[src/rtl/spi_cfg_slave_if.sv]
// SPI pin bundle between a configuration master and spi_cfg_slave.
interface spi_cfg_slave_if;
  logic i_spi_clk;
  logic i_spi_mosi;
  logic i_spi_le;
  logic o_spi_miso;

  modport master (output i_spi_clk, output i_spi_mosi, output i_spi_le, input o_spi_miso);
  modport slave  (input i_spi_clk, input i_spi_mosi, input i_spi_le, output o_spi_miso);
endinterface

[src/rtl/spi_cfg_slave.sv]
// SPI-programmed bank of 28-bit configuration registers, oversampled in the clk domain.
// Optional register readback over MISO is built when SPI_CFG_READBACK_EN is defined.
module spi_cfg_slave #(
  parameter int          NUM_REGS = 3,
  parameter logic [27:0] RST_VAL  = 28'h0
) (
  input  logic                   clk,
  input  logic                   rst_n,
  spi_cfg_slave_if.slave         spi,
  output logic [NUM_REGS*28-1:0] o_regs,
  output logic                   o_wr_stb,
  output logic [3:0]             o_wr_addr,
  output logic                   o_frame_err,
  output logic                   o_busy
);
  localparam logic [3:0] NREG4 = 4'(NUM_REGS);

  typedef enum logic [1:0] {IDLE = 2'd0, SHIFT = 2'd1, EVAL = 2'd2} state_t;

  state_t      r_state;
  logic        r_sck_s1, r_sck_s2, r_sck_d;
  logic        r_mosi_s1, r_mosi_s2;
  logic        r_le_s1, r_le_s2, r_le_d;
  logic [31:0] r_word;
  logic [5:0]  r_cnt;
  logic        r_fall_pend;
  logic [27:0] r_regs [NUM_REGS];

  logic        w_sck_rise, w_le_fall, w_le_rise, w_wr_ok, w_rb_cmd;
  logic [3:0]  w_addr;

  assign w_sck_rise = r_sck_s2 & ~r_sck_d;
  assign w_le_fall  = ~r_le_s2 & r_le_d;
  assign w_le_rise  = r_le_s2 & ~r_le_d;
  assign w_addr     = r_word[3:0];
  assign w_wr_ok    = (r_cnt == 6'd32) && (w_addr < NREG4);

  for (genvar k = 0; k < NUM_REGS; k++) begin : g_out
    assign o_regs[28*k +: 28] = r_regs[k];
  end

`ifdef SPI_CFG_READBACK_EN
  logic        r_rb_arm;
  logic [3:0]  r_rb_addr;
  logic [31:0] r_rb_sr;
  logic        r_miso;
  logic [27:0] w_rb_reg;
  logic        w_sck_fall;

  assign w_sck_fall = ~r_sck_s2 & r_sck_d;
  assign w_rb_cmd   = (r_cnt == 6'd32) && (w_addr == 4'hE) && (r_word[7:4] < NREG4);
  assign spi.o_spi_miso = r_miso;

  // Select the armed readback register.
  always_comb begin
    w_rb_reg = 28'h0;
    for (int k = 0; k < NUM_REGS; k++) begin
      w_rb_reg = (r_rb_addr == 4'(k)) ? r_regs[k] : w_rb_reg;
    end
  end
`else
  assign w_rb_cmd       = 1'b0;
  assign spi.o_spi_miso = 1'b0;
`endif

  // Synchronizers keep running through reset so a frame already open at release never looks like a fresh le fall.
  always_ff @(posedge clk) begin
    r_sck_s1  <= spi.i_spi_clk;
    r_sck_s2  <= r_sck_s1;
    r_sck_d   <= r_sck_s2;
    r_mosi_s1 <= spi.i_spi_mosi;
    r_mosi_s2 <= r_mosi_s1;
    r_le_s1   <= spi.i_spi_le;
    r_le_s2   <= r_le_s1;
    r_le_d    <= r_le_s2;
  end

  // Frame FSM with registered outputs.
  always_ff @(posedge clk) begin
    if (!rst_n) begin
      r_state     <= IDLE;
      r_word      <= 32'h0;
      r_cnt       <= 6'd0;
      r_fall_pend <= 1'b0;
      o_wr_stb    <= 1'b0;
      o_frame_err <= 1'b0;
      o_wr_addr   <= 4'h0;
      o_busy      <= 1'b0;
      for (int k = 0; k < NUM_REGS; k++) r_regs[k] <= RST_VAL;
`ifdef SPI_CFG_READBACK_EN
      r_rb_arm  <= 1'b0;
      r_rb_addr <= 4'h0;
      r_rb_sr   <= 32'h0;
      r_miso    <= 1'b0;
`endif
    end else begin
      o_wr_stb    <= 1'b0;
      o_frame_err <= 1'b0;
      o_busy      <= ~r_le_s2;
      case (r_state)
        IDLE: begin
          // A fall seen during EVAL is remembered so back-to-back frames are not lost.
          if (w_le_fall || r_fall_pend) begin
            r_state     <= SHIFT;
            r_cnt       <= 6'd0;
            r_fall_pend <= 1'b0;
`ifdef SPI_CFG_READBACK_EN
            r_rb_sr <= {w_rb_reg, r_rb_addr};
            r_miso  <= r_rb_arm & r_rb_addr[0];
`endif
          end
        end
        SHIFT: begin
          if (w_le_rise) begin
            r_state <= EVAL;
`ifdef SPI_CFG_READBACK_EN
            r_miso  <= 1'b0;
`endif
          end else begin
            if (w_sck_rise) begin
              r_word <= {r_mosi_s2, r_word[31:1]};
              if (r_cnt != 6'd33) r_cnt <= r_cnt + 6'd1;
            end
`ifdef SPI_CFG_READBACK_EN
            if (w_sck_fall && r_rb_arm) begin
              r_rb_sr <= r_rb_sr >> 1;
              r_miso  <= r_rb_sr[1];
            end
`endif
          end
        end
        EVAL: begin
          r_state     <= IDLE;
          r_fall_pend <= w_le_fall;
          o_wr_stb    <= w_wr_ok;
          o_frame_err <= ~w_wr_ok & ~w_rb_cmd;
          if (w_wr_ok) begin
            o_wr_addr <= w_addr;
            for (int k = 0; k < NUM_REGS; k++) begin
              if (w_addr == 4'(k)) r_regs[k] <= r_word[31:4];
            end
          end
`ifdef SPI_CFG_READBACK_EN
          r_rb_arm <= w_rb_cmd;
          if (w_rb_cmd) r_rb_addr <= r_word[7:4];
`endif
        end
        default: r_state <= IDLE;
      endcase
    end
  end
endmodule

[src/flat_wrapper.sv]
// flat-port wrapper written by rule: the top's interface ports become plain ports
module spi_cfg_slave_flat 
#(
  parameter int          NUM_REGS = 3,
  parameter logic [27:0] RST_VAL  = 28'h0
)
  (clk, rst_n, o_regs, o_wr_stb, o_wr_addr, o_frame_err, o_busy, spi_i_spi_clk, spi_i_spi_mosi, spi_i_spi_le, spi_o_spi_miso);
  spi_cfg_slave_if spi_i ();
  input  logic clk;
  input  logic rst_n;
  output logic [NUM_REGS*28-1:0] o_regs;
  output logic o_wr_stb;
  output logic [3:0] o_wr_addr;
  output logic o_frame_err;
  output logic o_busy;
  input wire logic [$bits(spi_i.i_spi_clk)-1:0] spi_i_spi_clk;
  input wire logic [$bits(spi_i.i_spi_mosi)-1:0] spi_i_spi_mosi;
  input wire logic [$bits(spi_i.i_spi_le)-1:0] spi_i_spi_le;
  output wire logic [$bits(spi_i.o_spi_miso)-1:0] spi_o_spi_miso;
  assign spi_i.i_spi_clk = spi_i_spi_clk;
  assign spi_i.i_spi_mosi = spi_i_spi_mosi;
  assign spi_i.i_spi_le = spi_i_spi_le;
  assign spi_o_spi_miso = spi_i.o_spi_miso;
  spi_cfg_slave #(.NUM_REGS(NUM_REGS), .RST_VAL(RST_VAL)) u_core (.clk(clk), .rst_n(rst_n), .spi(spi_i), .o_regs(o_regs), .o_wr_stb(o_wr_stb), .o_wr_addr(o_wr_addr), .o_frame_err(o_frame_err), .o_busy(o_busy));
endmodule
[config.mk]
export PLATFORM = ihp-sg13g2
export DESIGN_NAME = spi_cfg_slave_flat
export DESIGN_NICKNAME = d
export VERILOG_FILES = /design/src/rtl/spi_cfg_slave_if.sv /design/src/rtl/spi_cfg_slave.sv /design/src/flat_wrapper.sv
export SDC_FILE = /design/constraint.sdc
export NUM_CORES = 1
export LEC_CHECK = 0
export BUFFER_PORTS_ARGS = -buffer_cell sg13g2_buf_2
export CORE_MARGIN = 20
export CORE_UTILIZATION = 37
export CTS_CLUSTER_SIZE = 4
export DETAILED_ROUTE_END_ITERATION = 10
export MAX_ROUTING_LAYER = Metal4
export SLEW_MARGIN = 30
export SYNTH_ARGS = -nofsm -noshare
export SYNTH_HDL_FRONTEND = slang
export SYNTH_SLANG_ARGS = --single-unit
[constraint.sdc]
create_clock -name clk -period 1.3 [get_ports clk]
set_input_delay 0.26 -clock clk [delete_from_list [all_inputs] [get_ports clk]]
set_output_delay 0.26 -clock clk [all_outputs]
set_load 0.02 [all_outputs]
[ihp-sg13g2_excerpts/config.mk]
# Excerpt of ihp-sg13g2/config.mk
# The design's config.mk overrides what is set with ?=.
export DONT_USE_CELLS += \
sg13g2_lgcp_1 \
sg13g2_sighold \
sg13g2_slgcp_1 \
sg13g2_dfrbp_2
export IO_PLACER_V ?= Metal2
export IO_PLACER_H ?= Metal3
export CORE_MARGIN ?= 17.5
export PLACE_DENSITY ?= 0.65
export MIN_ROUTING_LAYER    ?= Metal2
export MAX_ROUTING_LAYER    ?= Metal5
[ihp-sg13g2_excerpts/tech.lef]
# Excerpt of ihp-sg13g2/lef/sg13g2_tech.lef
LAYER Metal1
  TYPE ROUTING ;
  DIRECTION HORIZONTAL ;
  PITCH 0.42 ;
  WIDTH 0.16 ;
END Metal1
LAYER Metal2
  TYPE ROUTING ;
  DIRECTION VERTICAL ;
  PITCH 0.48 ;
  WIDTH 0.20 ;
END Metal2
LAYER Metal3
  TYPE ROUTING ;
  DIRECTION HORIZONTAL ;
  PITCH 0.42 ;
  WIDTH 0.20 ;
END Metal3
LAYER Metal4
  TYPE ROUTING ;
  DIRECTION VERTICAL ;
  PITCH 0.48 ;
  WIDTH 0.20 ;
END Metal4
LAYER Metal5
  TYPE ROUTING ;
  DIRECTION HORIZONTAL ;
  PITCH 0.42 ;
  WIDTH 0.20 ;
END Metal5
# Excerpt of ihp-sg13g2/lef/sg13g2_stdcell.lef
SITE CoreSite
  CLASS CORE ;
  SIZE 0.48 BY 3.78 ;
END CoreSite
[ihp-sg13g2_excerpts/setRC.tcl]
# Excerpt of ihp-sg13g2/setRC.tcl
# kohm/um and pF/um, for estimates until the routed wires are extracted.
set_layer_rc -layer Metal2 -resistance 2.53519E-03 -capacitance 1.69121E-04
set_layer_rc -layer Metal3 -resistance 1.54329E-03 -capacitance 1.82832E-04
set_layer_rc -layer Metal4 -resistance 6.31424E-04 -capacitance 1.66454E-04
set_layer_rc -layer Metal5 -resistance 6.84051E-04 -capacitance 8.57431E-05
set_wire_rc -signal -resistance 2.07259E-03 -capacitance 1.73072E-04
set_wire_rc -clock -resistance 2.48603E-03 -capacitance 1.44812E-04
[ihp-sg13g2_excerpts/cells.lib]
/* Excerpt of the cell library that the flow read, with its values unchanged. Cells: for some kinds
   of gate, the type with the most total area after synthesis (run 1). Some cells of the worst setup
   path after layout (run 1) are included. Some of that path's arcs have their delay table, with
   only the index points near the path's slews and loads. Where several tables fit an arc's edges,
   the slowest sets its delay; tables that set no delay on this path are left out. Other cells,
   attributes and tables are omitted. */
/* ihp-sg13g2/lib/sg13g2_stdcell_typ_1p20V_25C.lib */
library (sg13g2_stdcell_typ_1p20V_25C) {
  delay_model : table_lookup;
  capacitive_load_unit (1,pf);
  leakage_power_unit : "1pW";
  time_unit : "1ns";
  voltage_unit : "1V";
  nom_temperature : 25;
  nom_voltage : 1.2;
  operating_conditions (sg13g2_stdcell_typ_1p20V_25C) {
    process : 1;
    temperature : 25;
    voltage : 1.2;
  }
  lu_table_template (TIMING_DELAY_7x7ds1) {
    variable_1 : input_net_transition;
    variable_2 : total_output_net_capacitance;
  }
  cell (sg13g2_a21o_1) {
    area : 12.7008;
    pin (X) {
      direction : "output";
      function : "((A1*A2)+B1)";
      timing () {
        related_pin : "A2";
        timing_sense : positive_unate;
        timing_type : combinational;
        when : "!B1";
        cell_rise (TIMING_DELAY_7x7ds1) {
          index_1 ("0.0186, 0.0966, 0.174");
          index_2 ("0.001, 0.0234, 0.039");
          values ( \
            "0.0846909, 0.155278, 0.199183", \
            "0.117911, 0.188922, 0.232824", \
            "0.142171, 0.214277, 0.258252" \
          );
        }
      }
    }
    pin (A1) {
      direction : "input";
      capacitance : 0.00271758;
    }
    pin (A2) {
      direction : "input";
      capacitance : 0.00280734;
    }
    pin (B1) {
      direction : "input";
      capacitance : 0.00263163;
    }
  }
  cell (sg13g2_a21oi_1) {
    area : 9.072;
    cell_leakage_power : 114.477;
    pin (Y) {
      direction : "output";
      function : "!((A1*A2)+B1)";
    }
    pin (A1) {
      direction : "input";
      capacitance : 0.00301392;
    }
    pin (A2) {
      direction : "input";
      capacitance : 0.00304949;
    }
    pin (B1) {
      direction : "input";
      capacitance : 0.00287829;
    }
  }
  cell (sg13g2_and2_2) {
    area : 10.8864;
    pin (X) {
      direction : "output";
      function : "(A*B)";
      timing () {
        related_pin : "B";
        timing_sense : positive_unate;
        timing_type : combinational;
        cell_rise (TIMING_DELAY_7x7ds1) {
          index_1 ("0.0966, 0.174, 0.3294");
          index_2 ("0.001, 0.0468");
          values ( \
            "0.119986, 0.198528", \
            "0.144608, 0.224905", \
            "0.181627, 0.265615" \
          );
        }
      }
    }
    pin (A) {
      direction : "input";
      capacitance : 0.00253864;
    }
    pin (B) {
      direction : "input";
      capacitance : 0.00255322;
    }
  }
  cell (sg13g2_buf_1) {
    area : 7.2576;
    cell_leakage_power : 110.317;
    pin (X) {
      direction : "output";
      function : "A";
      timing () {
        related_pin : "A";
        timing_sense : positive_unate;
        timing_type : combinational;
        cell_rise (TIMING_DELAY_7x7ds1) {
          index_1 ("0.0186, 0.0966");
          index_2 ("0.001, 0.0234, 0.039");
          values ( \
            "0.0497009, 0.115315, 0.158891", \
            "0.0829743, 0.149228, 0.192875" \
          );
        }
      }
    }
    pin (A) {
      direction : "input";
      capacitance : 0.00226339;
    }
  }
  cell (sg13g2_buf_8) {
    area : 23.5872;
    pin (X) {
      direction : "output";
      function : "A";
      timing () {
        related_pin : "A";
        timing_sense : positive_unate;
        timing_type : combinational;
        cell_rise (TIMING_DELAY_7x7ds1) {
          index_1 ("0.0186, 0.0966");
          index_2 ("0.001, 0.1872, 0.312");
          values ( \
            "0.0558704, 0.128711, 0.172578", \
            "0.0936785, 0.167695, 0.211413" \
          );
        }
      }
    }
    pin (A) {
      direction : "input";
      capacitance : 0.00856578;
    }
  }
  cell (sg13g2_dfrbpq_1) {
    area : 48.9888;
    cell_leakage_power : 510.516;
    pin (Q) {
      direction : "output";
      function : "IQ";
    }
    pin (CLK) {
      direction : "input";
      capacitance : 0.00276968;
    }
    pin (D) {
      direction : "input";
      capacitance : 0.00141962;
    }
    pin (RESET_B) {
      direction : "input";
      capacitance : 0.00508666;
    }
    ff (IQ,IQN) {
      clear : "RESET_B'";
      clocked_on : "CLK";
      next_state : "D";
    }
  }
  cell (sg13g2_dfrbpq_2) {
    area : 50.8032;
    pin (Q) {
      direction : "output";
      function : "IQ";
      timing () {
        related_pin : "CLK";
        timing_sense : non_unate;
        timing_type : rising_edge;
        cell_fall (TIMING_DELAY_7x7ds1) {
          index_1 ("0.0186, 0.0966");
          index_2 ("0.001, 0.0468");
          values ( \
            "0.166796, 0.229169", \
            "0.204373, 0.266674" \
          );
        }
      }
    }
    pin (CLK) {
      direction : "input";
      capacitance : 0.00277906;
    }
    pin (D) {
      direction : "input";
      capacitance : 0.00142328;
    }
    pin (RESET_B) {
      direction : "input";
      capacitance : 0.00513072;
    }
    ff (IQ,IQN) {
      clear : "RESET_B'";
      clocked_on : "CLK";
      next_state : "D";
    }
  }
  cell (sg13g2_nand2_1) {
    area : 7.2576;
    cell_leakage_power : 81.2456;
    pin (Y) {
      direction : "output";
      function : "!(A*B)";
    }
    pin (A) {
      direction : "input";
      capacitance : 0.00288593;
    }
    pin (B) {
      direction : "input";
      capacitance : 0.00297812;
    }
  }
  cell (sg13g2_nand3b_1) {
    area : 12.7008;
    pin (Y) {
      direction : "output";
      function : "!(!A_N*B*C)";
      timing () {
        related_pin : "A_N";
        timing_sense : positive_unate;
        timing_type : combinational;
        cell_fall (TIMING_DELAY_7x7ds1) {
          index_1 ("0.0186, 0.0966");
          index_2 ("0.001, 0.0234");
          values ( \
            "0.0761481, 0.214057", \
            "0.107709, 0.245637" \
          );
        }
      }
    }
    pin (A_N) {
      direction : "input";
      capacitance : 0.00222256;
    }
    pin (B) {
      direction : "input";
      capacitance : 0.00297309;
    }
    pin (C) {
      direction : "input";
      capacitance : 0.00298984;
    }
  }
  cell (sg13g2_nor4_2) {
    area : 21.7728;
    pin (Y) {
      direction : "output";
      function : "!(A+B+C+D)";
      timing () {
        related_pin : "C";
        timing_sense : negative_unate;
        timing_type : combinational;
        cell_rise (TIMING_DELAY_7x7ds1) {
          index_1 ("0.0966, 0.174");
          index_2 ("0.001, 0.0468");
          values ( \
            "0.115165, 0.392629", \
            "0.13108, 0.416917" \
          );
        }
      }
    }
    pin (A) {
      direction : "input";
      capacitance : 0.00575888;
    }
    pin (B) {
      direction : "input";
      capacitance : 0.00571716;
    }
    pin (C) {
      direction : "input";
      capacitance : 0.00567206;
    }
    pin (D) {
      direction : "input";
      capacitance : 0.00553397;
    }
  }
  cell (sg13g2_o21ai_1) {
    area : 9.072;
    cell_leakage_power : 126.64;
    pin (Y) {
      direction : "output";
      function : "!((A1+A2)*B1)";
    }
    pin (A1) {
      direction : "input";
      capacitance : 0.00337155;
    }
    pin (A2) {
      direction : "input";
      capacitance : 0.0033406;
    }
    pin (B1) {
      direction : "input";
      capacitance : 0.00320963;
    }
  }
}
== Cells and area after synthesis (run 1), for the excerpt's cell types ==
{| class="wikitable"
|+ Instances and area
! cell type !! number !! area (µm²)
|-
| dfrbpq_1 || 140 || 6,858.4
|-
| nand2_1 || 131 || 950.7
|-
| a21oi_1 || 91 || 825.6
|-
| a21o_1 || 57 || 723.9
|-
| o21ai_1 || 39 || 353.8
|-
| buf_1 || 37 || 268.5
|-
| buf_8 || 2 || 47.2
|-
| nor4_2 || 2 || 43.5
|-
| nand3b_1 || 3 || 38.1
|-
| types not in the excerpt (17) || 137 || 1,302.7
|-
| total || 639 || 11,412.6
|}

== Cell delays on the worst setup path of the routed design (run 1) ==
With extracted wires. A load is pins plus wire; the timer also models wire resistance, so a delay can differ from the table's value at that load.

* Path kind: register -> register
* Launch clock arrival: 0.3672 ns

{| class="wikitable"
|+ Arc by arc
! cell type !! pins !! edges !! wire delay to the input (ns) !! input transition (ns) !! output load (pF) !! cell delay (ns) !! arrival at the output (ns)
|-
| dfrbpq_2 || CLK->Q || rise->fall || 0.0000 || 0.0218 || 0.0243 || 0.1998 || 0.5671
|-
| nand3b_1 || A_N->Y || fall->fall || 0.0003 || 0.0497 || 0.0124 || 0.1586 || 0.7260
|-
| nor4_2 || C->Y || fall->rise || 0.0002 || 0.1248 || 0.0189 || 0.2303 || 0.9566
|-
| and2_2 || B->X || rise->rise || 0.0002 || 0.2156 || 0.0142 || 0.1779 || 1.1348
|-
| buf_1 || A->X || rise->rise || 0.0001 || 0.0506 || 0.0058 || 0.0774 || 1.2122
|-
| buf_1 || A->X || rise->rise || 0.0001 || 0.0337 || 0.0138 || 0.0936 || 1.3059
|-
| buf_8 || A->X || rise->rise || 0.0001 || 0.0642 || 0.0398 || 0.0931 || 1.3991
|-
| a21o_1 || A2->X || rise->rise || 0.0003 || 0.0338 || 0.0035 || 0.0991 || 1.4984
|}

* Arrival time: 1.4985 ns
* Required time: 1.5662 ns
* Slack: 0.0678 ns

==> results of run 1 <==
[final cells by class]
cell class,instances,area (um2)
Timing Repair Buffer,209,2039
Clock inverter,12,65.32
Multi-Input combinational cell,435,4039
Tie cell,141,1023
Fill cell,1688,14240
Clock buffer,49,1504
Inverter,5,27.22
Sequential cell,140,6862
[cells by family (layout without fill, tap and decap cells)]
| family | Yosys count | after routing | synth area share [%] |
|---|---|---|---|
| flops | 140 | 140 | 60.10 |
| mux | 1 | 1 | 0.1590 |
| compound gates | 187 | 187 | 16.68 |
| buf+inv | 62 | 275 | 4.722 |
| simple gates | 247 | 247 | 18.22 |
| other cells | 2 | 141 | 0.1272 |
[repair_timing]
| item | 4_1_cts | 5_1_grt |
|---|---|---|
| hold endpoints to repair | 3 | 0 |
| setup endpoints to repair | 23 | 72 |
| pin swaps | 0 | 8 |
| setup buffers | 0 | 10 |
| hold buffers | 3 | 0 |
| gates resized for setup | 5 | 32 |
[per-layer routing]
layer   up-vias  GRT usage [%]
Metal5        -              -
Metal4        0              0
Metal3      113          11.38
Metal2     2318          17.82
Metal1     2839              -
[power breakdown]
part	switching, mW	internal [mW]
Sequential	0.00604	5.85
Combinational	0.123	0.0538
Clock	1.58	3.67
[through the flow]
stage	total power, mW	cells	util, %	TNS, ns	setup slack (ns)
5_1_grt	11.59	991	52.21	-0.1768	-0.02095
3_5_place_dp	6.064	917	45.99	-0.5145	-0.09315
2_1_floorplan	6.017	778	-	0	0.1347
3_3_place_gp	6.062	917	45.99	-0.1611	-0.05281
6_report	11.29	991	52.21	0	0.06776
4_1_cts	11.33	981	51.51	0	0.02166
[sequential cells by signal (all words and copies together) (netlist names)]
name                cells
u_core.r_le_d           1
u_core.r_sck_s2         1
u_core.r_state          2
u_core.r_regs          84
u_core.r_mosi_s1        1
u_core.r_mosi_s2        1
u_core.r_fall_pend      1
u_core.r_sck_d          1
u_core.r_sck_s1         1
u_core.r_le_s2          1
u_core.r_word          32
u_core.o_frame_err      1
u_core.r_le_s1          1
u_core.o_wr_stb         1
u_core.r_cnt            6
u_core.o_busy           1
u_core.o_wr_addr        4
[cells in the mapped netlist (2+ instances only)]
cell type | number | share of area [%]
buf_8 | 2 | 0.41
buf_2 | 12 | 0.95
a21o_1 | 57 | 6.3
nor4_2 | 2 | 0.38
a21oi_1 | 91 | 7.2
nand2b_1 | 38 | 3.0
nand3b_1 | 3 | 0.33
nor4_1 | 4 | 0.38
nand2_1 | 131 | 8.3
and3_1 | 4 | 0.45
and2_1 | 6 | 0.48
nor2_1 | 10 | 0.64
nand4_1 | 3 | 0.29
nand3_1 | 34 | 2.7
buf_4 | 6 | 0.76
nor3_1 | 3 | 0.24
and4_1 | 5 | 0.64
inv_1 | 5 | 0.24
buf_1 | 37 | 2.4
nor2b_1 | 3 | 0.24
dfrbpq_1 | 140 | 60
o21ai_1 | 39 | 3.1
[final timing paths]
kind	to	slack [ns]	from	depth (start not counted)
hold / removal	u_core.o_frame_err	0.18	rst_n	4
hold reg to reg	u_core.r_le_s2	0.18	u_core.r_le_s1	0
setup reg to reg	u_core.r_regs[0][53]	0.07	u_core.r_state[0]	7
setup / recovery	u_core.r_regs[0][53]	0.07	u_core.r_state[0]	7
[critical path: cells and delay by family, from the launching register on]
| kind | cells | cell delay, ns |
|---|---|---|
| AOI/OAI and AO/OA | 1 | 0.10 |
| buffers and inverters | 3 | 0.26 |
| DFF | 1 | 0.20 |
| and+or+nand+nor | 3 | 0.57 |
==> key figures, run 1 <==
Clock tree
  – Latest clock arrival within the worst-skew pair: 0.38 ns
  – Root Driver: buf_8
  – Clock sink count: 140
  – CTS buffer count: 49
  – CTS tree: done
  – # H-tree levels: 5
  – Clk buf depth: 3
  – CTS clk-pin slew, worst paths: 0.03 ns

Final layout
  – Commonest non-fill, non-tap cell in the layout: tiehi
  – Post-route cell area: 15560 um2
  – Share of layout cells above drive strength 1: slightly above 20%
  – Most frequent cells in the layout: tiehi (140), dfrbpq_1 (138), nand2_1 (131)
  – Layout Nets: 986
  – # diodes: 0
  – Layout area overhead: 36.34%

STA
  – Final-report max-slew violation count: 0
  – Final Hold Fails: 0
  – Fin crit share: 94.79%
  – FMAX: 811.5 MHz
  – Final setup violation count: 0
  – Final Skew: 0.02184 ns
  – Hold slack: 0.1831 ns
  – Actual slew at the worst max-slew pin: 0.2786 ns
  – Shortest period the worst path allows: roughly 1.2 ns
  – Pins over their fanout limit: 1
  – Slew Limit Headroom: between 80% and 90%

Worst setup path
  – Cell mode on critical path: buf_1
  – Startpoint types: flop
  – WP data arrival: 1.50 ns
  – Data required time of the critical path: 1.57 ns
  – CP max stage delay: 0.23 ns
  – Crit path kind: flop to flop
  – Worst setup EP type: flop
  – CP Max Fanout: 8
  – Crit-path slowest cell: nor4_2
  – CP cell instances: nand3b_1 -> nor4_2 -> and2_2 -> buf_1 -> buf_1 -> buf_8 -> a21o_1

Routing
  – DRC: 0
  – Routed len/inst: 24.74 um
  – DR pass1 iterations: 4
  – Top Metal Used: Metal4
  – DR iter-0 viols: 264
  – ANT nets after route: 0
  – Metal3 Wirelength: 10980 um
  – Routed Metal4 length: 605 um
  – Routed vias: 5270
  – Post-DR vias/cell: 5.318
  – Total wire length: 24520 um
  – Metal2 wire length: roughly 13000 um

Synthesis
  – Seq cells post-synth: 140
  – Ys Warns: 1
  – Yosys cell types: 26
  – Sequential share of the synthesized area: between 60% and 70%
  – Mapped Cells: 639
  – Syn Area/Cell: 17.86 um2
  – Syn Std Cell Area: 11410 um2
  – Main flop type after synthesis: dfrbpq_1

Place
  – Detailed Place HPWL: 17800 um
  – GP Congestion: 0.6371
  – Area post-placement: roughly 14000 um2
  – Port bufs: 95

Floorplan
  – Cell Rows: 45
  – IO Pins: 97
  – Chip height: roughly 220 um
  – # Taps: 0
  – Chip width: 215.6 um
  – Core ar.: 29800 um2
  – Initial core utilization: 38.30%
  – Die ar.: 46490 um2

Power and ir drop
  – Power Dens Cells: 725.4 nW/um2
  – P_leak: about 1000 nW
  – Maximum vdd drop: 0.01404 V

Run
  – Max Cap Viol: 0

Global routing
  – First-pass GRT wire length: between 30000 and 40000 um
  – Initial antenna violation count: 0
  – Vias in the first global route: between 5000 and 6000
  – Tot GR Track Use: under 10%
  – Largest net degree at the start of global routing: 17
  – Overflow after GRT: 0

Status
  – Failing checks: fanout limit
  – Outcome: complete, but fails checks

Min path
  – Min-Delay Path Class: input pin to flop
Power figures use the tool's default switching activity.
==> run 2: changes to the inputs <==
Settings changed: RECOVER_POWER set to 100.
==> run 2 against run 1 <==
  * The run still ends with fanout limit unresolved
  * Design area decreased by 1.0%
  * Setup slack got worse by 0.0064 ns
  * Sequential power about the same
  * Largest cell class unchanged
==> key figures, run 2 (synthesized netlist as in run 1, its figures left out) <==
Global routing
  – Vias in the first global route: 5391 (unchanged)
  – Overflow after GRT: 0 (unchanged)
  – Initial antenna violation count: 0 (unchanged)
  – Tot GR Track Use: 9.871% (unchanged)
  – Largest net degree at the start of global routing: 17 (unchanged)
  – First-pass GRT wire length: 37090 um (unchanged)

Worst setup path
  – CP cell instances: nand3b_1 -> nor4_2 -> and2_2 -> buf_1 -> buf_1 -> buf_8 -> a21o_1
  – Data required time of the critical path: 1.57 ns (about the same)
  – CP max stage delay: 0.24 ns (about the same)
  – WP data arrival: 1.51 ns (about the same)
  – Worst path bufs/invs: 3 (unchanged)
  – Crit-path slowest cell: nor4_2
  – Worst R2R Setup Slack: 0.06 ns (about the same)
  – CP Max Fanout: 8 (unchanged)
  – Critical R2R Launch: u_core.r_state[0]
  – Cell mode on critical path: buf_1
  – FF-to-FF End: u_core.r_regs[0][53]
  – Startpoint types: flop
  – CP delay by family, top: simple AND/OR/NAND/NOR gates
  – Worst setup EP type: flop
  – Worst Setup SP: u_core.r_state[0]
  – Worst r2r path cells: 7 (unchanged)
  – WP depth: 7 (unchanged)
  – Crit path to: u_core.r_regs[0][53]
  – Crit path kind: flop to flop

Power and ir drop
  – P_leak: 987.2 nW (about the same)
  – Combinational Power Share: 1.6% (about the same)
  – Sw power: 1.711 mW (about the same)
  – Maximum vdd drop: 0.01542 V (+9.9%)
  – Power Dens Cells: 732.9 nW/um2 (+1.0%)
  – Tot Pwr: 11.29 mW (about the same)
  – Switching portion of total power: 15.16% (about the same)
  – Power Internal: 9.574 mW (about the same)
  – Clk pwr share: 46.6% (about the same)
  – Flop pwr share: 51.9% (about the same)

Final layout
  – Largest register FFs: 84 (unchanged)
  – Biggest register: u_core.r_regs
  – Commonest non-fill, non-tap cell in the layout: buf_1
  – Most frequent cells in the layout: buf_1 (152), tiehi (140), dfrbpq_1 (138)
  – Layout area overhead: 34.93%
  – Layout Nets: 986 (unchanged)
  – Share of layout cells above drive strength 1: 11.40% (-9.0 points)
  – # fillers: 1709 (+1.2%)
  – # diodes: 0 (unchanged)
  – Register area: 6862 um2 (unchanged)
  – Post-route cell area: 15400 um2 (-1.0%)
  – Largest regs: u_core.r_regs x84, u_core.r_word x32, u_core.r_cnt x6
  – Footprint of the multi-input gates: 4039 um2 (unchanged)

Status
  – Failing checks: fanout limit
  – Outcome: complete, but fails checks

STA
  – Final-report max-slew violation count: 0 (unchanged)
  – Actual slew at the worst max-slew pin: 0.2846 ns (+0.005920 ns)
  – Shortest period the worst path allows: 1.239 ns (+0.006352 ns)
  – FMAX: 807.4 MHz (-0.51%)
  – Pins over their fanout limit: 1 (unchanged)
  – Final Hold Fails: 0 (unchanged)
  – Fin crit share: 95.28% (+0.49 points)
  – Slew Limit Headroom: 88.65% (-0.24 points)
  – Final setup violation count: 0 (unchanged)
  – Final Skew: 0.02119 ns (-0.0006522 ns)

Routing
  – Post-DR vias/cell: 5.308 (-0.19%)
  – Routed Metal4 length: 461 um (-24%)
  – DR iter-0 viols: 263 (-0.38%)
  – Metal3 Wirelength: 11010 um (+0.28%)
  – Total wire length: 24470 um (-0.21%)
  – ANT nets after route: 0 (unchanged)
  – DR pass1 iterations: 4 (unchanged)
  – Metal2 wire length: 12990 um (+0.48%)
  – Top Metal Used: Metal4
  – Routed len/inst: 24.69 um (-0.21%)
  – Routed vias: 5260 (-0.19%)
  – DRC: 0 (unchanged)

Clock tree
  – CTS clk-pin slew, worst paths: 0.03 ns (about the same)
  – CTS buffer count: 49 (unchanged)
  – # H-tree levels: 5 (unchanged)
  – CTS tree: done
  – Latest clock arrival within the worst-skew pair: 0.39 ns (about the same)
  – Clock sink count: 140 (unchanged)
  – Root Driver: buf_8
  – Clk buf depth: 3 (unchanged)

Run
  – Max Cap Viol: 0 (unchanged)

Place
  – Detailed Place HPWL: 17800 um (unchanged)
  – GP Congestion: 0.6371 (unchanged)
  – Area post-placement: 13710 um2 (unchanged)
  – Port bufs: 95 (unchanged)

Floorplan
  – Chip width: 215.6 um (unchanged)
  – Core ar.: 29800 um2 (unchanged)
  – IO Pins: 97 (unchanged)
  – Die ar.: 46490 um2 (unchanged)
  – Cell Rows: 45 (unchanged)
  – Chip height: 215.6 um (unchanged)
  – Initial core utilization: 38.30% (unchanged)
  – # Taps: 0 (unchanged)

Min path
  – Hold path depth: 0 (-4)
  – Min-Delay Path Class: flop to flop
==> run 2: worst reg2reg max path, stage by stage, from the launching register on <==
cell and delay, ns:
dfrbpq_2 0.20, nand3b_1 0.16, nor4_2 0.24, and2_2 0.18, buf_1 0.08, buf_1 0.09, buf_8 0.09, a21o_1 0.10
==> run 2: cell type report <==
| class | count | area share, % |
|---|---|---|
| tie cells | 141 | 6.645 |
| multi-input cells | 435 | 26.23 |
| repair buffers | 209 | 12.20 |
| clock inverters | 12 | 0.4242 |
| flip-flops and latches | 140 | 44.56 |
| inverters | 5 | 0.1767 |
| clock buffers | 49 | 9.768 |
==> run 2: stage by stage <==
stage	setup WS, ns	util [%]	std cells	TNS (ns)	hold slack, ns
2_1_floorplan	0.1347	-	778	0	0.1836
3_3_place_gp	-0.05281	45.99	917	-0.1611	0.1858
3_5_place_dp	-0.09315	45.99	917	-0.5145	0.1858
4_1_cts	0.02166	51.51	981	0	0.1040
5_1_grt	-0.02139	51.67	991	-0.1849	0.1702
6_report	0.06141	51.67	991	0	0.1835
==> run 2: worst min path at each step <==
stage                               start                  to  slack (ns)
final                      u_core.r_le_s1      u_core.r_le_s2        0.18
after global placement    u_core.r_sck_s1     u_core.r_sck_s2        0.19
after floorplan            u_core.r_le_s1      u_core.r_le_s2        0.18
after CTS                           rst_n  u_core.o_frame_err        0.10
after detailed placement  u_core.r_sck_s1     u_core.r_sck_s2        0.19
after global routing                rst_n  u_core.o_frame_err        0.17
==> run 2: power by group through the flow <==
stage | registers [mW] | logic [mW] | clock network, mW
2_1_floorplan | 5.90 | 0.120 | 0
3_3_place_gp | 5.90 | 0.163 | 0
3_5_place_dp | 5.90 | 0.164 | 0
4_1_cts | 5.85 | 0.170 | 5.31
5_1_grt | 5.85 | 0.197 | 5.54
6_report | 5.85 | 0.176 | 5.26
==> run 2: per-layer routing <==
layer	up-vias	GRT usage [%]
Metal1	2837	-
Metal2	2318	17.82
Metal3	105	11.38
Metal4	0	0
Metal5	-	-
==> run 2: repair_timing <==
action / in CTS / in global routing
pin swaps: 0 / 8
gates resized for setup: 5 / 32
endpoints found under the hold margin: 3 / 0
setup endpoints to repair: 23 / 72
hold buffers: 3 / 0
setup buffers: 0 / 10
==> run 3: changes to the inputs <==
Settings changed: BUFFER_PORTS_ARGS -buffer_cell sg13g2_buf_2 to -buffer_cell sg13g2_buf_1, CORE_UTILIZATION 37 to 47, PLACE_DENSITY set to 0.69.
==> run 3 against run 2 <==
  * The run still ends with fanout limit unresolved
  * Non-clock buffer count fell by 13
  * Hold slack got worse by 0.056 ns
  * Sequential share of layout area rose by 0.60 points
  * Clock skew fell by 0.012 ns
  * Utilization rose by 13 points
  * Routed wire length fell by 2.2%
  * Critical endpoint is now u_core.r_regs[0][40]
==> key figures, run 3 (synthesized netlist as in run 1, its figures left out) <==
STA
  – Final-report max-slew violation count: 0 (unchanged)
  – Worst Slack Setup Final: 0.02865 ns (-0.03276 ns)
  – Sum Neg Setup Slack: 0 ns (unchanged)
  – Fin crit share: 97.80% (+2.5 points)
  – FMAX: 786.6 MHz (-2.6%)
  – Actual slew at the worst max-slew pin: 0.2891 ns (+0.004502 ns)
  – Pins over their fanout limit: 1 (unchanged)
  – Final Hold Fails: 0 (unchanged)
  – Final setup violation count: 0 (unchanged)
  – Shortest period the worst path allows: 1.271 ns (+0.03276 ns)
  – Final Skew: 0.008947 ns (-0.01224 ns)
  – Slew Limit Headroom: 88.47% (-0.18 points)

Routing
  – DR pass1 iterations: 4 (unchanged)
  – ANT nets after route: 0 (unchanged)
  – Total wire length: 23920 um (-2.2%)
  – Routed vias: 5310 (+0.95%)
  – DRC: 0 (unchanged)
  – Routed len/inst: 24.45 um (-0.95%)
  – DR iter-0 viols: 302 (+15%)
  – Post-DR vias/cell: 5.429 (+2.3%)

Place
  – GP Congestion: 0.6550 (+2.8%)
  – Detailed Place HPWL: 17760 um (-0.21%)
  – Place WS: 0.008289 ns (+0.1014 ns)
  – Port bufs: 95 (unchanged)

Min path
  – Min-Delay Path Class: input pin to flop

Final layout
  – Commonest non-fill, non-tap cell in the layout: buf_1
  – Finished Core Util: 64.58% (+13 points)
  – Biggest register: u_core.r_regs
  – Layout Nets: 973 (-1.3%)
  – # diodes: 0 (unchanged)
  – Share of layout cells above drive strength 1: 9.407% (-2.0 points)
  – Largest regs: u_core.r_regs x84, u_core.r_word x32, u_core.r_cnt x6
  – Largest register FFs: 84 (unchanged)
  – Layout area overhead: 33.05%
  – Most frequent cells in the layout: buf_1 (156), dfrbpq_1 (140), tiehi (140)

Worst setup path
  – Data required time of the critical path: 1.55 ns (-0.02 ns)
  – Crit-path slowest cell: nor4_2
  – Worst setup EP type: flop
  – WP data arrival: 1.52 ns (about the same)
  – Cell mode on critical path: buf_1
  – CP Max Fanout: 6 (-2)
  – Startpoint types: flop
  – Worst path bufs/invs: 4 (+1)
  – Crit path kind: flop to flop
  – CP delay by family, top: buffers and inverters
  – CP max stage delay: 0.22 ns (-0.02 ns)
  – CP cell instances: buf_1 -> inv_1 -> nor4_2 -> buf_4 -> buf_1 -> a21oi_1 -> a21o_1
  – Worst R2R Setup Slack: 0.03 ns (-0.03 ns)

Global routing
  – Largest net degree at the start of global routing: 17 (unchanged)
  – First-pass GRT wire length: 37230 um (+0.39%)
  – Overflow after GRT: 0 (unchanged)
  – Initial antenna violation count: 0 (unchanged)
  – Vias in the first global route: 5509 (+2.2%)
  – Tot GR Track Use: 11.57% (+1.7 points)

Power and ir drop
  – Combinational Power Share: 1.5% (about the same)
  – P_leak: 609.0 nW (-38%)
  – Sw power: 1.669 mW (-2.5%)
  – Power Dens Cells: 740.1 nW/um2 (+0.97%)
  – Clk pwr share: 46.4% (-0.2 points)
  – Switching portion of total power: 14.85% (-0.31 points)
  – Power Internal: 9.568 mW (about the same)
  – Flop pwr share: 52.1% (+0.2 points)
  – Maximum vdd drop: 0.02151 V (+39%)
  – Tot Pwr: 11.24 mW (-0.43%)

Floorplan
  – Initial core utilization: 48.53% (+10 points)
  – Chip width: 195.8 um (-9.2%)
  – Core ar.: 23510 um2 (-21%)
  – Die ar.: 38350 um2 (-18%)
  – IO Pins: 97 (unchanged)
  – # Taps: 0 (unchanged)
  – Chip height: 195.8 um (-9.2%)
  – Cell Rows: 40 (-11%)

Clock tree
  – Latest clock arrival within the worst-skew pair: 0.37 ns (-0.02 ns)
  – # H-tree levels: 5 (unchanged)
  – CTS clk-pin slew, worst paths: 0.03 ns (about the same)
  – Root Driver: buf_8
  – CTS buffer count: 49 (unchanged)
  – CTS tree: done
  – Clk buf depth: 3 (unchanged)
  – Clock sink count: 140 (unchanged)

Status
  – Failing checks: fanout limit
  – Outcome: complete, but fails checks

Run
  – Max Cap Viol: 0 (unchanged)
==> run 3: power by group through the flow <==
stage                     Clock (mW)  Sequential, mW  Combinational (mW)
final                           5.21            5.85               0.171
after global routing            5.48            5.85               0.194
after CTS                       5.26            5.85               0.163
after detailed placement           0            5.90               0.157
after global placement             0            5.90               0.153
after floorplan                    0            5.90               0.120
==> run 3: final cells by class <==
type,count,area (um2)
Clock inverter,12,65.32
Multi-Input combinational cell,435,4035
Fill cell,1189,8330
Clock buffer,49,1504
Inverter,5,27.22
Tie cell,141,1023
Sequential cell,140,6858
Timing Repair Buffer,196,1671
==> run 3: routing by layer <==
metal	global-route usage, %	part of all wire, %	wire (um)
Metal2	21.99	56	13320
Metal4	0.01151	2.3	556
Metal3	12.46	42	10040
Metal5	-	0	0
==> run 3: worst paths after layout <==
path,startpoint,endpoint,cells past startpoint
hold / removal,rst_n,u_core.o_frame_err,3
hold reg to reg,u_core.r_sck_s1,u_core.r_sck_s2,0
setup reg to reg,u_core.r_word[0],u_core.r_regs[0][40],7
setup / recovery,u_core.r_word[0],u_core.r_regs[0][40],7
==> run 3: worst register-to-register path, stage delays in order (launching register included) <==
cell      delay (ns)
dfrbpq_1        0.18
buf_1           0.11
inv_1           0.08
nor4_2          0.22
buf_4           0.18
buf_1           0.16
a21oi_1         0.11
a21o_1          0.12
==> run 3: per-stage QoR <==
| step | hold slack, ns | instance area [um2] | cells |
|---|---|---|---|
| after floorplan | 0.1836 | 12420 | 778 |
| after global placement | 0.1843 | 13480 | 910 |
| after detailed placement | 0.1855 | 13480 | 910 |
| after CTS | 0.1046 | 15120 | 974 |
| after global routing | 0.1163 | 15180 | 978 |
| final | 0.1275 | 15180 | 978 |
==> run 3: repair_timing <==
action,CTS,global route
pin swaps,1,3
gates resized for setup,2,9
setup buffers,0,4
hold buffers,3,0
setup endpoints to repair,11,55
hold endpoints to repair,3,0
gates cloned,0,0
